This design was run with modified .lib files in place of the original ASAP7 PDK's. Gate delays, capacitances and power were changed (see the excerpt below), so these are not the results of the original ASAP7. The PDK's .lef, .gds and wire RC files are unchanged.

==> src/rtl/bsg_mem_1rw_sync_mask_write_bit_client.sv <==
// Requester-side controller for a 1-port sync bit-masked RAM (1-cycle read).
// Ports: v_i/ready_o/w_i/addr_i/data_i/w_mask_i request in; mem_* RAM port;
//        v_o/data_o/yumi_i read-response out, backed by a credit-checked FIFO.
module bsg_mem_1rw_sync_mask_write_bit_client #(
    parameter int width_p         = 8,
    parameter int els_p           = 16,
    parameter int resp_fifo_els_p = 2,
    localparam int addr_width_lp  = (els_p > 1) ? $clog2(els_p) : 1
) (
    input  logic                     clk_i,
    input  logic                     reset_n_i,
    input  logic                     v_i,
    output logic                     ready_o,
    input  logic                     w_i,
    input  logic [addr_width_lp-1:0] addr_i,
    input  logic [width_p-1:0]       data_i,
    input  logic [width_p-1:0]       w_mask_i,
    output logic                     mem_v_o,
    output logic                     mem_w_o,
    output logic [addr_width_lp-1:0] mem_addr_o,
    output logic [width_p-1:0]       mem_data_o,
    output logic [width_p-1:0]       mem_w_mask_o,
    input  logic [width_p-1:0]       mem_data_i,
    output logic                     v_o,
    output logic [width_p-1:0]       data_o,
    input  logic                     yumi_i
);

    localparam int ptr_w_lp = (resp_fifo_els_p > 1) ? $clog2(resp_fifo_els_p) : 1;
    localparam int cnt_w_lp = $clog2(resp_fifo_els_p + 1);
    localparam logic [ptr_w_lp-1:0] ptr_last_lp = ptr_w_lp'(resp_fifo_els_p - 1);
    localparam logic [cnt_w_lp:0]   credits_lp  = (cnt_w_lp + 1)'(resp_fifo_els_p);

    logic [width_p-1:0]  fifo_q [resp_fifo_els_p];
    logic [ptr_w_lp-1:0] rptr_q, rptr_d;
    logic [ptr_w_lp-1:0] wptr_q, wptr_d;
    logic [cnt_w_lp-1:0] count_q, count_d;
    logic                inflight_q, inflight_d;

    logic                fire;
    logic                empty;
    logic                bypass;
    logic                enq;
    logic                deq;
    logic [cnt_w_lp:0]   used;

    function automatic logic [ptr_w_lp-1:0] ptr_inc(input logic [ptr_w_lp-1:0] p);
        return (p == ptr_last_lp) ? '0 : p + ptr_w_lp'(1);
    endfunction

    // Credits cover both queued data and the read whose data lands next
    // cycle, so a read is only accepted when the FIFO can always hold it.
    assign used    = {1'b0, count_q} + {{cnt_w_lp{1'b0}}, inflight_q};
    assign ready_o = (used < credits_lp);
    assign fire    = v_i & ready_o;

    assign mem_v_o      = fire;
    assign mem_w_o      = w_i;
    assign mem_addr_o   = addr_i;
    assign mem_data_o   = data_i;
    assign mem_w_mask_o = w_mask_i;

    assign empty  = (count_q == '0);
    assign bypass = empty & inflight_q;
    assign v_o    = ~empty | inflight_q;
    assign data_o = empty ? mem_data_i : fifo_q[rptr_q];

    // A bypassed word taken this cycle never needs to be stored.
    assign enq = inflight_q & ~(bypass & yumi_i);
    assign deq = yumi_i & ~empty;

    always_comb begin
        inflight_d = fire & ~w_i;
        rptr_d     = deq ? ptr_inc(rptr_q) : rptr_q;
        wptr_d     = enq ? ptr_inc(wptr_q) : wptr_q;
        count_d    = count_q;
        unique case ({enq, deq})
            2'b10:   count_d = count_q + cnt_w_lp'(1);
            2'b01:   count_d = count_q - cnt_w_lp'(1);
            default: count_d = count_q;
        endcase
    end

    always_ff @(posedge clk_i or negedge reset_n_i) begin
        if (!reset_n_i) begin
            inflight_q <= 1'b0;
            rptr_q     <= '0;
            wptr_q     <= '0;
            count_q    <= '0;
        end else begin
            inflight_q <= inflight_d;
            rptr_q     <= rptr_d;
            wptr_q     <= wptr_d;
            count_q    <= count_d;
        end
    end

    always_ff @(posedge clk_i) begin
        if (enq) begin
            fifo_q[wptr_q] <= mem_data_i;
        end
    end

    yumi_legal: assert property (
        @(posedge clk_i) disable iff (!reset_n_i) yumi_i |-> v_o
    );

endmodule

==> config.mk <==
export PLATFORM = asap7
export DESIGN_NAME = bsg_mem_1rw_sync_mask_write_bit_client
export DESIGN_NICKNAME = d
export VERILOG_FILES = /design/src/rtl/bsg_mem_1rw_sync_mask_write_bit_client.sv
export SDC_FILE = /design/constraint.sdc
export NUM_CORES = 1
export LEC_CHECK = 0
export ABC_AREA = 1
export BC_NLDM_LIB_FILES = /design/modified/asap7sc7p5t_AO_RVT_FF_nldm_211120.lib /design/modified/asap7sc7p5t_INVBUF_RVT_FF_nldm_220122.lib /design/modified/asap7sc7p5t_OA_RVT_FF_nldm_211120.lib /design/modified/asap7sc7p5t_SIMPLE_RVT_FF_nldm_211120.lib /design/modified/asap7sc7p5t_SEQ_RVT_FF_nldm_220123.lib
export CELL_PAD_IN_SITES_DETAIL_PLACEMENT = 1
export CELL_PAD_IN_SITES_GLOBAL_PLACEMENT = 2
export CORE_UTILIZATION = 40
export CORNER = BC
export CTS_CLUSTER_DIAMETER = 15
export DETAILED_ROUTE_END_ITERATION = 16
export DONT_BUFFER_PORTS = 1
export PLACE_DENSITY_LB_ADDON = 0.1
export SLEW_MARGIN = 40
export SYNTH_ARGS = -nofsm -noshare
export SYNTH_HDL_FRONTEND = slang
export SYNTH_SLANG_ARGS = --single-unit
export TNS_END_PERCENT = 20
==> constraint.sdc <==
# times in ps, capacitances in fF
create_clock -name clk_i -period 250 [get_ports clk_i]
set_input_delay 12.5 -clock clk_i [delete_from_list [all_inputs] [get_ports clk_i]]
set_output_delay 12.5 -clock clk_i [all_outputs]
set_load 1 [all_outputs]
==> asap7_excerpts/config.mk <==
# Some lines of asap7/config.mk
# The design's config.mk overrides what is set with ?=.
export DONT_USE_CELLS          = *x1p*_ASAP7* *xp*_ASAP7*
export DONT_USE_CELLS          += SDF* ICG*
export IO_PLACER_H             ?= M4
export IO_PLACER_V             ?= M5
export MIN_ROUTING_LAYER       ?= M2
export MIN_CLK_ROUTING_LAYER   ?= M4
export MAX_ROUTING_LAYER       ?= M7
==> asap7_excerpts/tech.lef <==
# Some lines of asap7/lef/asap7_tech_1x_201209.lef
LAYER M1
  TYPE ROUTING ;
  DIRECTION VERTICAL ;
  PITCH 0.036 ;
  WIDTH 0.018 ;
END M1
LAYER M2
  TYPE ROUTING ;
  DIRECTION HORIZONTAL ;
  WIDTH 0.018 ;
  PITCH 0.045 0.036 ;
END M2
LAYER M3
  TYPE ROUTING ;
  DIRECTION VERTICAL ;
  PITCH 0.036 ;
  WIDTH 0.018 ;
END M3
LAYER M4
  TYPE ROUTING ;
  DIRECTION HORIZONTAL ;
  PITCH 0.048 ;
  WIDTH 0.024 ;
END M4
LAYER M5
  TYPE ROUTING ;
  DIRECTION VERTICAL ;
  PITCH 0.048 ;
  WIDTH 0.024 ;
END M5
LAYER M6
  TYPE ROUTING ;
  DIRECTION HORIZONTAL ;
  PITCH 0.064 ;
  WIDTH 0.032 ;
END M6
LAYER M7
  TYPE ROUTING ;
  DIRECTION VERTICAL ;
  PITCH 0.064 ;
  WIDTH 0.032 ;
  TYPE ROUTING ;
  DIRECTION VERTICAL ;
END M7
# Some lines of asap7/lef/asap7sc7p5t_28_R_1x_220121a.lef
SITE asap7sc7p5t
  CLASS CORE ;
  SIZE 0.054 BY 0.270 ;
END asap7sc7p5t
==> asap7_excerpts/setRC.tcl <==
# Some lines of asap7/setRC.tcl
# Resistance in kohm and capacitance in fF, per um of wire. Final timing uses extracted values instead.
set_layer_rc -layer M2 -resistance 4.62311E-02 -capacitance 1.84542E-01
set_layer_rc -layer M3 -resistance 3.63251E-02 -capacitance 1.53955E-01
set_layer_rc -layer M4 -resistance 2.03083E-02 -capacitance 1.89434E-01
set_layer_rc -layer M5 -resistance 1.93005E-02 -capacitance 1.71593E-01
set_layer_rc -layer M6 -resistance 1.18619E-02 -capacitance 1.76146E-01
set_layer_rc -layer M7 -resistance 1.25311E-02 -capacitance 1.47030E-01
set_wire_rc -signal -resistance 3.23151E-02 -capacitance 1.73323E-01
set_wire_rc -clock -resistance 5.13971E-02 -capacitance 1.44549E-01
==> asap7_excerpts/modified/cells.lib <==
/* Modified .lib (not the original ASAP7 values) */
/* An excerpt, not the whole library; the values are the modified ones that the flow read. Cells:
   for some kinds of gate, the type with the most instances after synthesis (run 1). Some cells of
   the worst setup path after layout (run 1) are included. Some of that path's arcs have their delay
   table, with only the index points near the path's slews and loads. Of an arc's conditions, only
   those that set its delay on the path are kept. The other tables are samples, cut to their first
   index points. All files have the units and conditions of the first. Other cells, attributes and
   tables are omitted. */
/* /design/modified/asap7sc7p5t_AO_RVT_FF_nldm_211120.lib (modified) */
library (asap7sc7p5t_AO_RVT_FF_nldm_211120) {
  delay_model : table_lookup;
  capacitive_load_unit (1,ff);
  leakage_power_unit : "1pW";
  time_unit : "1ps";
  voltage_unit : "1V";
  nom_voltage : 0.77;
  lu_table_template (delay_template_7x7_x1) {
    variable_1 : input_net_transition;
    variable_2 : total_output_net_capacitance;
  }
  cell (AO21x1_ASAP7_75t_R) {
    area : 0.08748;
    leakage_power () {
      value : 66.4322;
    }
    pin (Y) {
      direction : output;
      function : "(A1 * A2) + (B)";
      timing () {
        related_pin : "A1";
        timing_sense : positive_unate;
        timing_type : combinational;
        cell_rise (delay_template_7x7_x1) {
          index_1 ("5, 10");
          index_2 ("0.72, 1.44");
          values ( \
            "12.3055, 14.5756", \
            "13.1817, 15.4555" \
          );
        }
      }
    }
    pin (A1) {
      direction : input;
      capacitance : 0.539407;
    }
    pin (A2) {
      direction : input;
      capacitance : 0.551731;
    }
    pin (B) {
      direction : input;
      capacitance : 0.551983;
    }
  }
}
/* /design/modified/asap7sc7p5t_INVBUF_RVT_FF_nldm_220122.lib (modified) */
library (asap7sc7p5t_INVBUF_RVT_FF_nldm_211120) {
  lu_table_template (delay_template_7x7_x1) {
    variable_1 : input_net_transition;
    variable_2 : total_output_net_capacitance;
  }
  cell (BUFx2_ASAP7_75t_R) {
    area : 0.0729;
    leakage_power () {
      value : 84.3692;
    }
    pin (Y) {
      direction : output;
      function : "A";
      timing () {
        related_pin : "A";
        timing_sense : positive_unate;
        timing_type : combinational;
        cell_rise (delay_template_7x7_x1) {
          index_1 ("5, 10");
          index_2 ("1.44, 2.88");
          values ( \
            "9.88141, 11.6623", \
            "11.0687, 12.8451" \
          );
        }
      }
    }
    pin (A) {
      direction : input;
      capacitance : 0.380848;
    }
  }
  cell (INVx1_ASAP7_75t_R) {
    area : 0.04374;
    leakage_power () {
      value : 42.0749;
    }
    pin (Y) {
      direction : output;
      function : "!A";
      timing () {
        related_pin : "A";
        timing_sense : negative_unate;
        timing_type : combinational;
        cell_rise (delay_template_7x7_x1) {
          index_1 ("5, 10");
          index_2 ("0.72, 1.44, 2.88");
          values ( \
            "5.40546, 7.46082, 11.4855", \
            "6.94372, 9.21103, 13.2176" \
          );
        }
      }
    }
    pin (A) {
      direction : input;
      capacitance : 0.683716;
    }
  }
}
/* /design/modified/asap7sc7p5t_OA_RVT_FF_nldm_211120.lib (modified) */
library (asap7sc7p5t_OA_RVT_FF_nldm_211120) {
  lu_table_template (delay_template_7x7_x1) {
    variable_1 : input_net_transition;
    variable_2 : total_output_net_capacitance;
  }
  power_lut_template (power_template_7x7_x1) {
    variable_1 : input_transition_time;
    variable_2 : total_output_net_capacitance;
  }
  cell (OAI21x1_ASAP7_75t_R) {
    area : 0.11664;
    leakage_power () {
      value : 72.3439;
    }
    pin (Y) {
      direction : output;
      function : "(!A1 * !A2) + (!B)";
      timing () {
        related_pin : "B";
        timing_sense : negative_unate;
        timing_type : combinational;
        when : "(!A1 * A2)";
        cell_fall (delay_template_7x7_x1) {
          index_1 ("5, 10, 20");
          index_2 ("0.72, 1.44");
          values ( \
            "5.58108, 6.9147", \
            "6.77218, 8.14951", \
            "8.41285, 10.2128" \
          );
        }
      }
      internal_power () {
        related_pin : "B";
        when : "(!A1 * A2)";
        rise_power (power_template_7x7_x1) {
          index_1 ("5, 10");
          index_2 ("0.72, 1.44");
          values ( \
            "0.488681, 0.49813", \
            "0.47736, 0.483062" \
          );
        }
      }
    }
    pin (A1) {
      direction : input;
      capacitance : 1.1029;
    }
    pin (A2) {
      direction : input;
      capacitance : 0.960239;
    }
    pin (B) {
      direction : input;
      capacitance : 1.22721;
    }
  }
}
/* /design/modified/asap7sc7p5t_SIMPLE_RVT_FF_nldm_211120.lib (modified) */
library (asap7sc7p5t_SIMPLE_RVT_FF_nldm_250407) {
  lu_table_template (delay_template_7x7) {
    variable_1 : input_net_transition;
    variable_2 : total_output_net_capacitance;
  }
  power_lut_template (power_template_7x7) {
    variable_1 : input_transition_time;
    variable_2 : total_output_net_capacitance;
  }
  cell (AND2x2_ASAP7_75t_R) {
    area : 0.08748;
    cell_leakage_power : 97.7868;
    leakage_power () {
      value : 97.7868;
    }
    pin (Y) {
      direction : output;
      function : "(A * B)";
      timing () {
        related_pin : "A";
        timing_sense : positive_unate;
        timing_type : combinational;
        cell_fall (delay_template_7x7) {
          index_1 ("20, 40, 80");
          index_2 ("5.76, 11.52, 23.04");
          values ( \
            "19.9561, 25.3472, 35.7596", \
            "24.152, 29.5792, 40.0129", \
            "30.1644, 35.6725, 46.1575" \
          );
        }
      }
    }
    pin (A) {
      direction : input;
      capacitance : 0.492008;
    }
    pin (B) {
      direction : input;
      capacitance : 0.502;
    }
  }
  cell (NAND2x1_ASAP7_75t_R) {
    area : 0.08748;
    cell_leakage_power : 115.376;
    leakage_power () {
      value : 115.376;
    }
    pin (Y) {
      direction : output;
      function : "(!A) + (!B)";
      timing () {
        related_pin : "B";
        timing_sense : negative_unate;
        timing_type : combinational;
        cell_rise (delay_template_7x7) {
          index_1 ("40, 80, 160");
          index_2 ("0.72, 1.44");
          values ( \
            "11.4635, 14.6114", \
            "15.6947, 19.8395", \
            "22.2333, 27.566" \
          );
        }
      }
      internal_power () {
        related_pin : "B";
        rise_power (power_template_7x7) {
          index_1 ("5, 10");
          index_2 ("0.72, 1.44, 2.88");
          values ( \
            "0.181294, 0.198213, 0.213694", \
            "0.165351, 0.18003, 0.197104" \
          );
        }
      }
    }
    pin (A) {
      direction : input;
      capacitance : 0.938713;
    }
    pin (B) {
      direction : input;
      capacitance : 0.940078;
    }
  }
  cell (NOR2x1_ASAP7_75t_R) {
    area : 0.08748;
    cell_leakage_power : 54.5888;
    leakage_power () {
      value : 54.5888;
    }
    pin (Y) {
      direction : output;
      function : "(!A * !B)";
      timing () {
        related_pin : "A";
        timing_sense : negative_unate;
        timing_type : combinational;
        cell_rise (delay_template_7x7) {
          index_1 ("5, 10");
          index_2 ("0.72, 1.44");
          values ( \
            "4.59917, 5.87965", \
            "5.42528, 6.74663" \
          );
        }
      }
    }
    pin (A) {
      direction : input;
      capacitance : 1.08944;
    }
    pin (B) {
      direction : input;
      capacitance : 1.10419;
    }
  }
  cell (OR4x1_ASAP7_75t_R) {
    area : 0.10206;
    cell_leakage_power : 118.825;
    leakage_power () {
      value : 118.825;
    }
    pin (Y) {
      direction : output;
      function : "(A) + (B) + (C) + (D)";
      timing () {
        related_pin : "A";
        timing_sense : positive_unate;
        timing_type : combinational;
        cell_rise (delay_template_7x7) {
          index_1 ("5, 10");
          index_2 ("0.72, 1.44, 2.88");
          values ( \
            "6.84699, 8.26071, 10.912", \
            "7.8253, 9.24072, 11.8998" \
          );
        }
      }
    }
    pin (A) {
      direction : input;
      capacitance : 0.591237;
    }
    pin (B) {
      direction : input;
      capacitance : 0.552281;
    }
    pin (C) {
      direction : input;
      capacitance : 0.551101;
    }
    pin (D) {
      direction : input;
      capacitance : 0.567399;
    }
  }
  cell (TIEHIx1_ASAP7_75t_R) {
    area : 0.04374;
    cell_leakage_power : 0.821604;
    leakage_power () {
      value : 0.821604;
    }
    pin (H) {
      direction : output;
      function : "1";
    }
  }
  cell (XOR2x1_ASAP7_75t_R) {
    area : 0.17496;
    cell_leakage_power : 155.396;
    leakage_power () {
      value : 155.396;
    }
    pin (Y) {
      direction : output;
      function : "(A * !B) + (!A * B)";
      timing () {
        related_pin : "A";
        timing_sense : non_unate;
        timing_type : combinational;
        cell_rise (delay_template_7x7) {
          index_1 ("5, 10");
          index_2 ("0.72, 1.44");
          values ( \
            "8.39886, 10.4373", \
            "9.56872, 11.6165" \
          );
        }
      }
    }
    pin (A) {
      direction : input;
      capacitance : 1.27534;
    }
    pin (B) {
      direction : input;
      capacitance : 1.27269;
    }
  }
}
/* /design/modified/asap7sc7p5t_SEQ_RVT_FF_nldm_220123.lib (modified) */
library (asap7sc7p5t_SEQ_RVT_FF_nldm_220123) {
  lu_table_template (delay_template_7x7) {
    variable_1 : input_net_transition;
    variable_2 : total_output_net_capacitance;
  }
  power_lut_template (passive_power_template_7x1) {
    variable_1 : input_transition_time;
  }
  cell (DFFASRHQNx1_ASAP7_75t_R) {
    area : 0.37908;
    pin (QN) {
      direction : output;
      function : "IQN";
      timing () {
        related_pin : "CLK";
        timing_sense : non_unate;
        timing_type : rising_edge;
        cell_fall (delay_template_7x7) {
          index_1 ("20, 40");
          index_2 ("5.76, 11.52");
          values ( \
            "40.0818, 50.3333", \
            "42.8178, 53.0755" \
          );
        }
      }
    }
    pin (CLK) {
      direction : input;
      capacitance : 0.467931;
    }
    pin (D) {
      direction : input;
      capacitance : 0.579789;
    }
    pin (RESETN) {
      direction : input;
      capacitance : 0.746705;
    }
    pin (SETN) {
      direction : input;
      capacitance : 1.08295;
    }
    ff (IQN,IQNN) {
      clear : "!SETN";
      clocked_on : "CLK";
      next_state : "!D";
      preset : "!RESETN";
    }
  }
  cell (DFFHQNx1_ASAP7_75t_R) {
    area : 0.2916;
    leakage_power () {
      value : 238.103;
    }
    pin (QN) {
      direction : output;
      function : "IQN";
    }
    pin (CLK) {
      direction : input;
      capacitance : 0.485469;
      internal_power () {
        when : "(!D * !QN)";
        fall_power (passive_power_template_7x1) {
          index_1 ("5, 10, 20");
          values ( \
            "0.46716, 0.463389, 0.460033" \
          );
        }
      }
    }
    pin (D) {
      direction : input;
      capacitance : 0.577855;
    }
    ff (IQN,IQNN) {
      clocked_on : "CLK";
      next_state : "!D";
    }
  }
}
Results with the modified .lib:
[Use of the excerpt's cells after synthesis (run 1)]
Cells by type
  NAND2x1: count 28, area of all instances 2.449 µm²
  OAI21x1: count 26, area of all instances 3.033 µm²
  BUFx2: count 22, area of all instances 1.604 µm²
  INVx1: count 18, area of all instances 0.787 µm²
  DFFHQNx1: count 16, area of all instances 4.666 µm²
  NOR2x1: count 11, area of all instances 0.962 µm²
  AO21x1: count 8, area of all instances 0.700 µm²
  DFFASRHQNx1: count 5, area of all instances 1.895 µm²
  AND2x2: count 3, area of all instances 0.262 µm²
  XOR2x1: count 1, area of all instances 0.175 µm²
  OR4x1: count 1, area of all instances 0.102 µm²
  TIEHIx1: count 1, area of all instances 0.044 µm²
  types not in the excerpt (14): count 40, area of all instances 5.482 µm²
  total: count 180, area of all instances 22.162 µm²

[Slew, load and delay along the final worst setup path (run 1)]
With extracted wires. A load is pins plus wire; the timer also models wire resistance, so a delay can differ from the table's value at that load.
Launch
  path type: register to output
  clock arrival at the launching flip-flop: 25.8 ps
Arcs
  DFFASRHQNx1: arc CLK to QN, transitions rise to fall, wire delay to the input 0.0 ps, input transition 20.8 ps, fanout 6, load 6.67 fF, cell delay 41.5 ps, arrival at the output 67.2 ps
  AND2x2: arc A to Y, transitions fall to fall, wire delay to the input 0.7 ps, input transition 30.9 ps, fanout 18, load 22.01 fF, cell delay 34.7 ps, arrival at the output 102.7 ps
  NAND2x1: arc B to Y, transitions fall to rise, wire delay to the input 6.5 ps, input transition 52.4 ps, fanout 1, load 1.44 fF, cell delay 16.2 ps, arrival at the output 125.4 ps
  OAI21x1: arc B to Y, transitions rise to fall, wire delay to the input 0.1 ps, input transition 18.3 ps, fanout 1, load 1.25 fF, cell delay 9.4 ps, arrival at the output 134.9 ps
At the end point
  arrival: 135.0 ps
  data required time: 237.5 ps
  setup slack: 102.5 ps

Results with the modified .lib:
==> metrics.txt, run 1 <==
status complete, no violations; critical path data required time roughly 240 ps; post-synthesis sequential area ratio 29.6%; site row count 27; VDD IR max between 4 and 5 mV; commonest non-fill, non-tap cell in the layout BUFx2; unrepaired setup endpoints after global routing no; DRT Wirelength 415 um; Max Cap Viol 0; Hold Crit Class in -> reg; post-route insts no fill 243; Mapped Avg Cell Area 0.123 sq um; P&R area growth vs syn 7.17%; Detail Route Antenna Nets 0; vias per cell 5.46; fin worst setup slack 102 ps; startpoint types flop; #FFs+latches synth 21; Post-CTS Setup Inserts 0; ANT cells 0; Leakage around 18 nW; drt first pass iters 2; critical path arrival 135 ps; largest net degree at the start of global routing 19; Clock Latency Late Sink ~26 ps; Setup TNS 0 ps; Cells after Synth 180; PortBufs 0; clk sink count 21; clock skew 1.55 ps; TritonCTS clock tree done; I/O pins 65; fin crit share between 50% and 60%; GR Util M4 3.47%; Cell Area, Placed ~21 sq um; number of unique standard cell types used by synthesis 26; routing usage on M3 10.6%; Fin. Hold Viols 0; Die W 9.44 um; DIE AREA 89.2 sq um; Warnings, synthesis 1; max frequency about 6800 MHz; drt drc 0; gr usage total 6.11%; Final Core Density 44.0%; PwrDens 29300 nW/um^2; post-route minimum period 148 ps; placed cell count 207; via count 1326; Final Max Tran Viols 0; clock-pin slew on the worst setup and hold paths 21 ps; Place WS approximately 100 ps; cell area after synthesis 22.2 sq um; r2r setup slk 104 ps; Worst-Margin Slew 77.3 ps; first-pass GRT wire length ~680 um; nets@finish 223; crit path capture type output port; Worst Path Max Fanout 18; total gr overflow 0; core area 53.9 sq um; fin area 23.8 sq um; CP Class reg -> out; Die Y-Extent 9.44 um; commonest non-fill, non-tap cells in the layout BUFx2, NAND2x1, OAI21x1, INVx1, NAND2x2; Avg WL per Cell 1.71 um; Num CTS Buffers 3; routability cong. 0.512; Initial Util between 40% and 50%; First DRT Iteration DRCs 14; endpoints failing setup 0; maximum clock insertion buffer count 2; GR peak layer M2; H-tree Lvls 1; M2 Usage GRT 12.4%; HPWL Detailed 308 um; root buffer cell BUFx2; Max-slew headroom 75.8%; vias in the first global route 1404; fraction of layout cells with a size suffix above 1 between 30% and 40%
[layout make-up]
type	instances	area (sq um)
Multi-Input combinational cell	104	11.4
Tap cell	54	1.57
Timing Repair Buffer	33	2.42
Clock buffer	4	0.539
Tie cell	5	0.219
Inverter	22	1.05
Fill cell	364	30.2
Sequential cell	21	6.56
[report_power, final]
group          internal [W]  switching (W)  total (W)
clock network     0.0000495      0.0000399  0.0000894
logic              0.000155       0.000232   0.000386
registers          0.000147      0.0000731   0.000220
[what timing repair did]
item	CTS	global route
endpoints found under the hold margin	25	0
hold buffers	32	0
resized for setup	0	0
[Yosys cell counts, drive strengths merged]
library cell	instances	area, sq um
AND2	3	0.262
AND3	2	0.190
AO21	8	0.700
BUF	32	3.12
DFFASRHQN	5	1.90
DFFHQN	16	4.67
INV	22	1.05
NAND2	45	4.93
NAND3	2	0.321
NOR2	13	1.25
NOR3	1	0.160
OA21	1	0.102
OAI21	26	3.03
OR4	1	0.102
TIEHI	1	0.0437
XOR2	2	0.335
[flip-flops by register name (all words and copies together) (netlist names)]
signal and cells:
count_q 2, wptr_q 1, inflight_q 1, fifo_q 16, rptr_q 1
[worst max-delay path, stage by stage, from the launching register on]
cell and delay, ps:
DFFASRHQNx1 41, AND2x2 35, NAND2x1 16, OAI21x1 9
[cell families (layout without fill, tap and decap cells)]
logic type | count (synthesis) | count (layout) | share of synthesized area, %
compound gates | 35 | 35 | 17.3
flops | 21 | 21 | 29.6
other cells | 1 | 5 | 0.197
simple gates | 67 | 67 | 32.6
xor+xnor | 2 | 2 | 1.51
buf+inv | 54 | 59 | 18.8
[per-stage QoR]
stage / hold WS (ps) / total power, W
after global placement: 1.51 / 0.000596
after floorplan: 1.34 / 0.000624
after detailed placement: 1.53 / 0.000601
final: 1.75 / 0.000696
after CTS: 0.797 / 0.000705
after global routing: 1.70 / 0.000732
[layer usage]
layer / wire length, um / vias up / part of all wire [%]
M7: 0 / - / 0
M5: 42 / 0 / 10
M2: 153 / 687 / 37
M6: 0 / 0 / 0
M3: 170 / 48 / 41
M1: - / 537 / -
M4: 49 / 54 / 12
[path summary, 6_finish.rpt]
path	start	to	cells past startpoint
max	count_q[0]	data_o[3]	3
min	yumi_i	count_q[0]	4
max reg2reg	count_q[0]	fifo_q[0][7]	6
min reg2reg	fifo_q[0][7]	fifo_q[0][7]	3
max in group asynchronous	reset_n_i	wptr_q	4
min in group asynchronous	reset_n_i	count_q[0]	4
Note: power is estimated with default switching activity, not from simulation.
==> inputs of run 2 (changes only) <==
Settings changed: CORE_UTILIZATION 40 to 37.
Clock period 250 ps to 140 ps, I/O delays scaled along.
Results with the modified .lib:
==> run 2 against run 1 <==
Against the previous run: clock power grew 80%; first-iteration DRC count grew 43%; combinational power grew 110%; core utilization shrank 1.7 points; sequential cell count is the same; global-route usage shrank 0.28 points; design area grew 3.3%; non-clock buffer count grew 8; die area grew 6.4%.
==> metrics.txt, run 2 (same netlist as run 1, synthesis figures left out) <==
Die W 9.74 um; Setup TNS 0 ps; commonest non-fill, non-tap cell in the layout BUFx2; worst reg2reg path endpoint fifo_q[1][3]; drt drc 0; fraction of layout cells with a size suffix above 1 37.6%; core area 58.0 sq um; CP Class reg -> reg; startpoint types flop; Top Metal Used M5; Worst-Margin Slew 45.5 ps; Biggest register fifo_q; site row count 28; wire length on M2 164 um; commonest non-fill, non-tap cells in the layout BUFx2, NAND2x1, OAI21x1, INVx1, NAND2x2; PortBufs 0; Max Cap Viol 0; I/O pins 65; r2r setup slk 12 ps; Fin. Hold Viols 0; VDD IR max ~7.7 mV; Final Max Tran Viols 0; via count 1375; total gr overflow 0; Post-CTS Setup Inserts 0; gr usage total 5.83%; M3 WL post-DR 185 um; fin area 24.5 sq um; Clock Latency Late Sink about 26 ps; Regs by FF count fifo_q: 16 flops, count_q: 2 flops; H-tree Lvls 1; Die Y-Extent around 9.7 um; largest net degree at the start of global routing 19; post-route minimum period 128 ps; Hold Crit Class in -> async; first-pass GRT wire length 706 um; Initial Util 38.2%; HPWL Detailed 315 um; status complete, no violations; Detail Route Antenna Nets 0; critical path data required time 163 ps; critical path arrival 151 ps; max frequency 7810 MHz; Worst Path Max Fanout 8; Critical Path, Cell by Cell NAND2x2, OAI21x1, NOR2x2, NAND2x1, BUFx2, NAND2x2, BUFx2; max reg flops 16; flip-flop and latch area 6.56 sq um; Cell Area, Placed roughly 21 sq um; TritonCTS clock tree done; Final Core Density 42.3%; P&R area growth vs syn 10.7%; vias in the first global route 1466; fin crit share 91.5%; worst stage delay on the critical path slightly above 40 ps; R2R cell count 7; nets@finish 231; DRT Wirelength between 400 and 500 um; Crit Reg-Reg Startpoint count_q[1]; crit path capture type flop; Filler cells ~400; drt first pass iters 2; PwrDens 52600 nW/um^2; routability cong. 0.509; Leakage 18.6 nW; Multi-input gate area 11.4 sq um; Avg WL per Cell around 1.7 um; clock-pin slew on the worst setup and hold paths 22 ps; vias per cell 5.43; root buffer cell BUFx2; DIE AREA 94.8 sq um; ANT cells 0; Num CTS Buffers 3; First DRT Iteration DRCs 20; endpoints failing setup 0; unrepaired setup endpoints after global routing no; Max-slew headroom 85.8%; clock skew ~1.8 ps; Slowest-stage cell, CP DFFASRHQNx1; Routed M4 length 47 um; maximum clock insertion buffer count 2; clk sink count 21
==> run 2: cell types whose count changed in the layout (fill, tap and decap cells not counted) <==
cell    previous run  this run
AND2x4             0         1
BUFx2             35        37
BUFx3              1         7
AND2x2             3         2
==> run 2: layout make-up <==
cell class | instances | area share [%]
Inverter | 22 | 4.28
Multi-Input combinational cell | 104 | 46.6
Sequential cell | 21 | 26.7
Tap cell | 56 | 6.65
Timing Repair Buffer | 41 | 12.6
Tie cell | 5 | 0.891
Clock buffer | 4 | 2.20
==> run 2: per-layer routing <==
layer | GRT usage, % | vias up
M1 | - | 554
M2 | 11.3 | 719
M3 | 11.0 | 43
M4 | 3.12 | 59
M5 | 3.21 | 0
M6 | 0 | 0
M7 | 0 | -
==> run 2: critical path: cells and delay by family, from the launching register on <==
kind	cells	cell delay (ps)
AO/OA/AOI/OAI	1	19
flip-flops	1	40
buffers and inverters	2	21
AND/OR/NAND/NOR	4	41
==> run 2: timing repair <==
item                       4_1_cts  5_1_grt
setup endpoints to repair        3        0
hold endpoints to repair        26        0
resized for setup                1        0
hold buffers                    34        0
==> run 2: power breakdown <==
group	internal, W	switching [W]	total, W
sequential	0.000262	0.0000551	0.000317
combinational	0.000311	0.000502	0.000813
clock	0.0000884	0.0000723	0.000161
==> run 2: per-stage QoR <==
step | worst slack (ps) | power, W | hold WS [ps] | std cells
2_1_floorplan | 39.0 | 0.00111 | -4.16 | 184
3_3_place_gp | 22.1 | 0.00110 | -3.98 | 215
3_5_place_dp | 19.5 | 0.00111 | -4.02 | 215
4_1_cts | 12.9 | 0.00131 | 1.31 | 253
5_1_grt | 6.05 | 0.00136 | 1.83 | 253
6_report | 12.0 | 0.00129 | 2.21 | 253
==> run 2: worst max-delay path by stage <==
stage	from	end	cells past startpoint
after global placement	count_q[1]	fifo_q[0][1]	5
after detailed placement	count_q[1]	fifo_q[0][1]	5
final	count_q[1]	fifo_q[1][3]	7
after global routing	count_q[1]	fifo_q[1][3]	7
after floorplan	count_q[0]	fifo_q[0][0]	7
after CTS	count_q[1]	fifo_q[1][3]	7
==> inputs of run 3 (changes only) <==
Clock period 140 ps to 145 ps, I/O delays scaled along.
Results with the modified .lib:
==> run 3 against run 2 <==
Against the previous run: routed wire length decreased by 4.6%; register-to-register slack gained 11 ps; non-clock buffer count shrank 4; final cell count shrank 1.6%; design area is 2.0% lower; clock skew is 0.36 ps lower; sequential power hardly changed; combinational power fell by 7.5%; die area unchanged; clock power shrank 24%; global-route usage fell by 0.25 points; critical path type is now reg -> out; largest power group unchanged.
==> metrics.txt, run 3 (same netlist as run 1, synthesis figures left out) <==
total gr overflow 0; gr usage total 5.59%; clk sink count 21; Slowest-stage cell, CP DFFASRHQNx1; fin worst setup slack 19.2 ps; TritonCTS clock tree done; fraction of layout cells with a size suffix above 1 36.3%; via count 1335; status complete, no violations; Power, Total approximately 0.0012 W; vias per cell ~5.4; root buffer cell BUFx2; worst stage delay on the critical path 42 ps; endpoints failing setup 0; Top delay family on crit path flip-flops; I/O pins 65; maximum clock insertion buffer count 2; Critical Path, Cell by Cell AND2x4, NAND2x1, OAI21x1; first-pass GRT wire length 673 um; commonest non-fill, non-tap cells in the layout BUFx2, NAND2x1, OAI21x1, INVx1, NAND2x2; largest net degree at the start of global routing 19; Biggest register fifo_q; unrepaired setup endpoints after global routing no; crit path capture type output port; P&R area growth vs syn 8.55%; Multi-input gate area approximately 11 sq um; Max Cap Viol 0; CP Class reg -> out; nets@finish 227; Fin. Hold Viols 0; fin crit share approximately 87%; core area 58.0 sq um; max reg flops 16; HPWL Detailed 304 um; Num CTS Buffers 3; critical path data required time 138 ps; VDD IR max 7.36 mV; Post-CTS Setup Inserts 0; startpoint types flop; DIE AREA 94.8 sq um; max frequency 7950 MHz; Worst-Margin Slew 43.4 ps; Avg WL per Cell 1.66 um; drt drc 0; Final Core Density 41.5%; post-route minimum period 126 ps; H-tree Lvls 1; clock-pin slew on the worst setup and hold paths 21 ps; r2r setup slk 23 ps; PortBufs 0; First DRT Iteration DRCs 6; CP bufs+invs 0; Initial Util 38.2%; PwrDens 49600 nW/um^2; Setup TNS 0 ps; site row count 28; Place WS 25.4 ps; Leakage 18.1 nW; ANT cells 0; Hold Crit Class in -> reg; Die Y-Extent 9.74 um; Detail Route Antenna Nets 0; Worst Path Max Fanout 18; drt first pass iters 2; DRT Wirelength 414 um; vias in the first global route between 1000 and 1500; commonest non-fill, non-tap cell in the layout BUFx2; Die W 9.74 um; flip-flop and latch area approximately 6.6 sq um; Max-slew headroom 86.4%; Clock Latency Late Sink around 26 ps; clock skew 1.43 ps; Regs by FF count fifo_q: 16 flops, count_q: 2 flops; Final Max Tran Viols 0; routability cong. between 0.5 and 0.6; critical path arrival between 100 and 150 ps; Filler cells between 300 and 400
run 3: changes by cell type in the layout (fill, tap and decap cells not counted):
cell,before,now
BUFx16f,1,0
BUFx2,37,36
BUFx3,7,4
BUFx8,0,1
run 3: area by class of cell:
cell class	instances	share of cell area [%]
multi-input combinational	104	47.6
sequential	21	27.3
timing repair buffer	37	11.5
tap	56	6.79
inverter	22	4.36
clock buffer	4	1.64
tie	5	0.909
run 3: worst reg2reg max path: cells and delay by family, from the launching register on:
kind            cells  stage delay (ps)
flops               1               42
simple gates        4               46
buf+inv             1               12
compound gates      1               18
run 3: final timing paths:
check | end | from | depth (start not counted)
worst min-delay path | fifo_q[0][4] | mem_data_i[4] | 4
worst max register to register | fifo_q[0][2] | count_q[0] | 6
max in group asynchronous | wptr_q | reset_n_i | 4
min in group asynchronous | rptr_q | reset_n_i | 4
worst min register to register | fifo_q[0][2] | fifo_q[0][2] | 3
worst max-delay path | data_o[6] | count_q[0] | 3
run 3: metal layers:
layer	wire length (um)	global-route usage [%]	vias up	share of wire [%]
M7	0	0	-	0
M6	0	0	0	0
M5	38	3.34	0	9.2
M4	47	2.99	63	11
M3	172	9.71	44	42
M2	156	11.6	682	38
M1	-	-	546	-
run 3: power by group:
group / internal (W) / switching [W] / total (W)
Clock: 0.0000562 / 0.0000664 / 0.000123
Sequential: 0.000253 / 0.0000651 / 0.000318
Combinational: 0.000286 / 0.000466 / 0.000752
Total: 0.000595 / 0.000598 / 0.00119
run 3: per-stage QoR:
stage,hold slack [ps],std cells,area (sq um)
global placement,-3.71,212,21.2
CTS,1.96,249,24.0
floorplan,-3.91,184,22.3
global route,2.59,249,24.1
finish,2.56,249,24.1
detailed placement,-3.71,212,21.2
run 3: timing repair:
item,CTS,global route
endpoints found under the setup margin,0,3
gates resized for setup,0,1
hold buffers,33,0
endpoints found under the hold margin,26,0
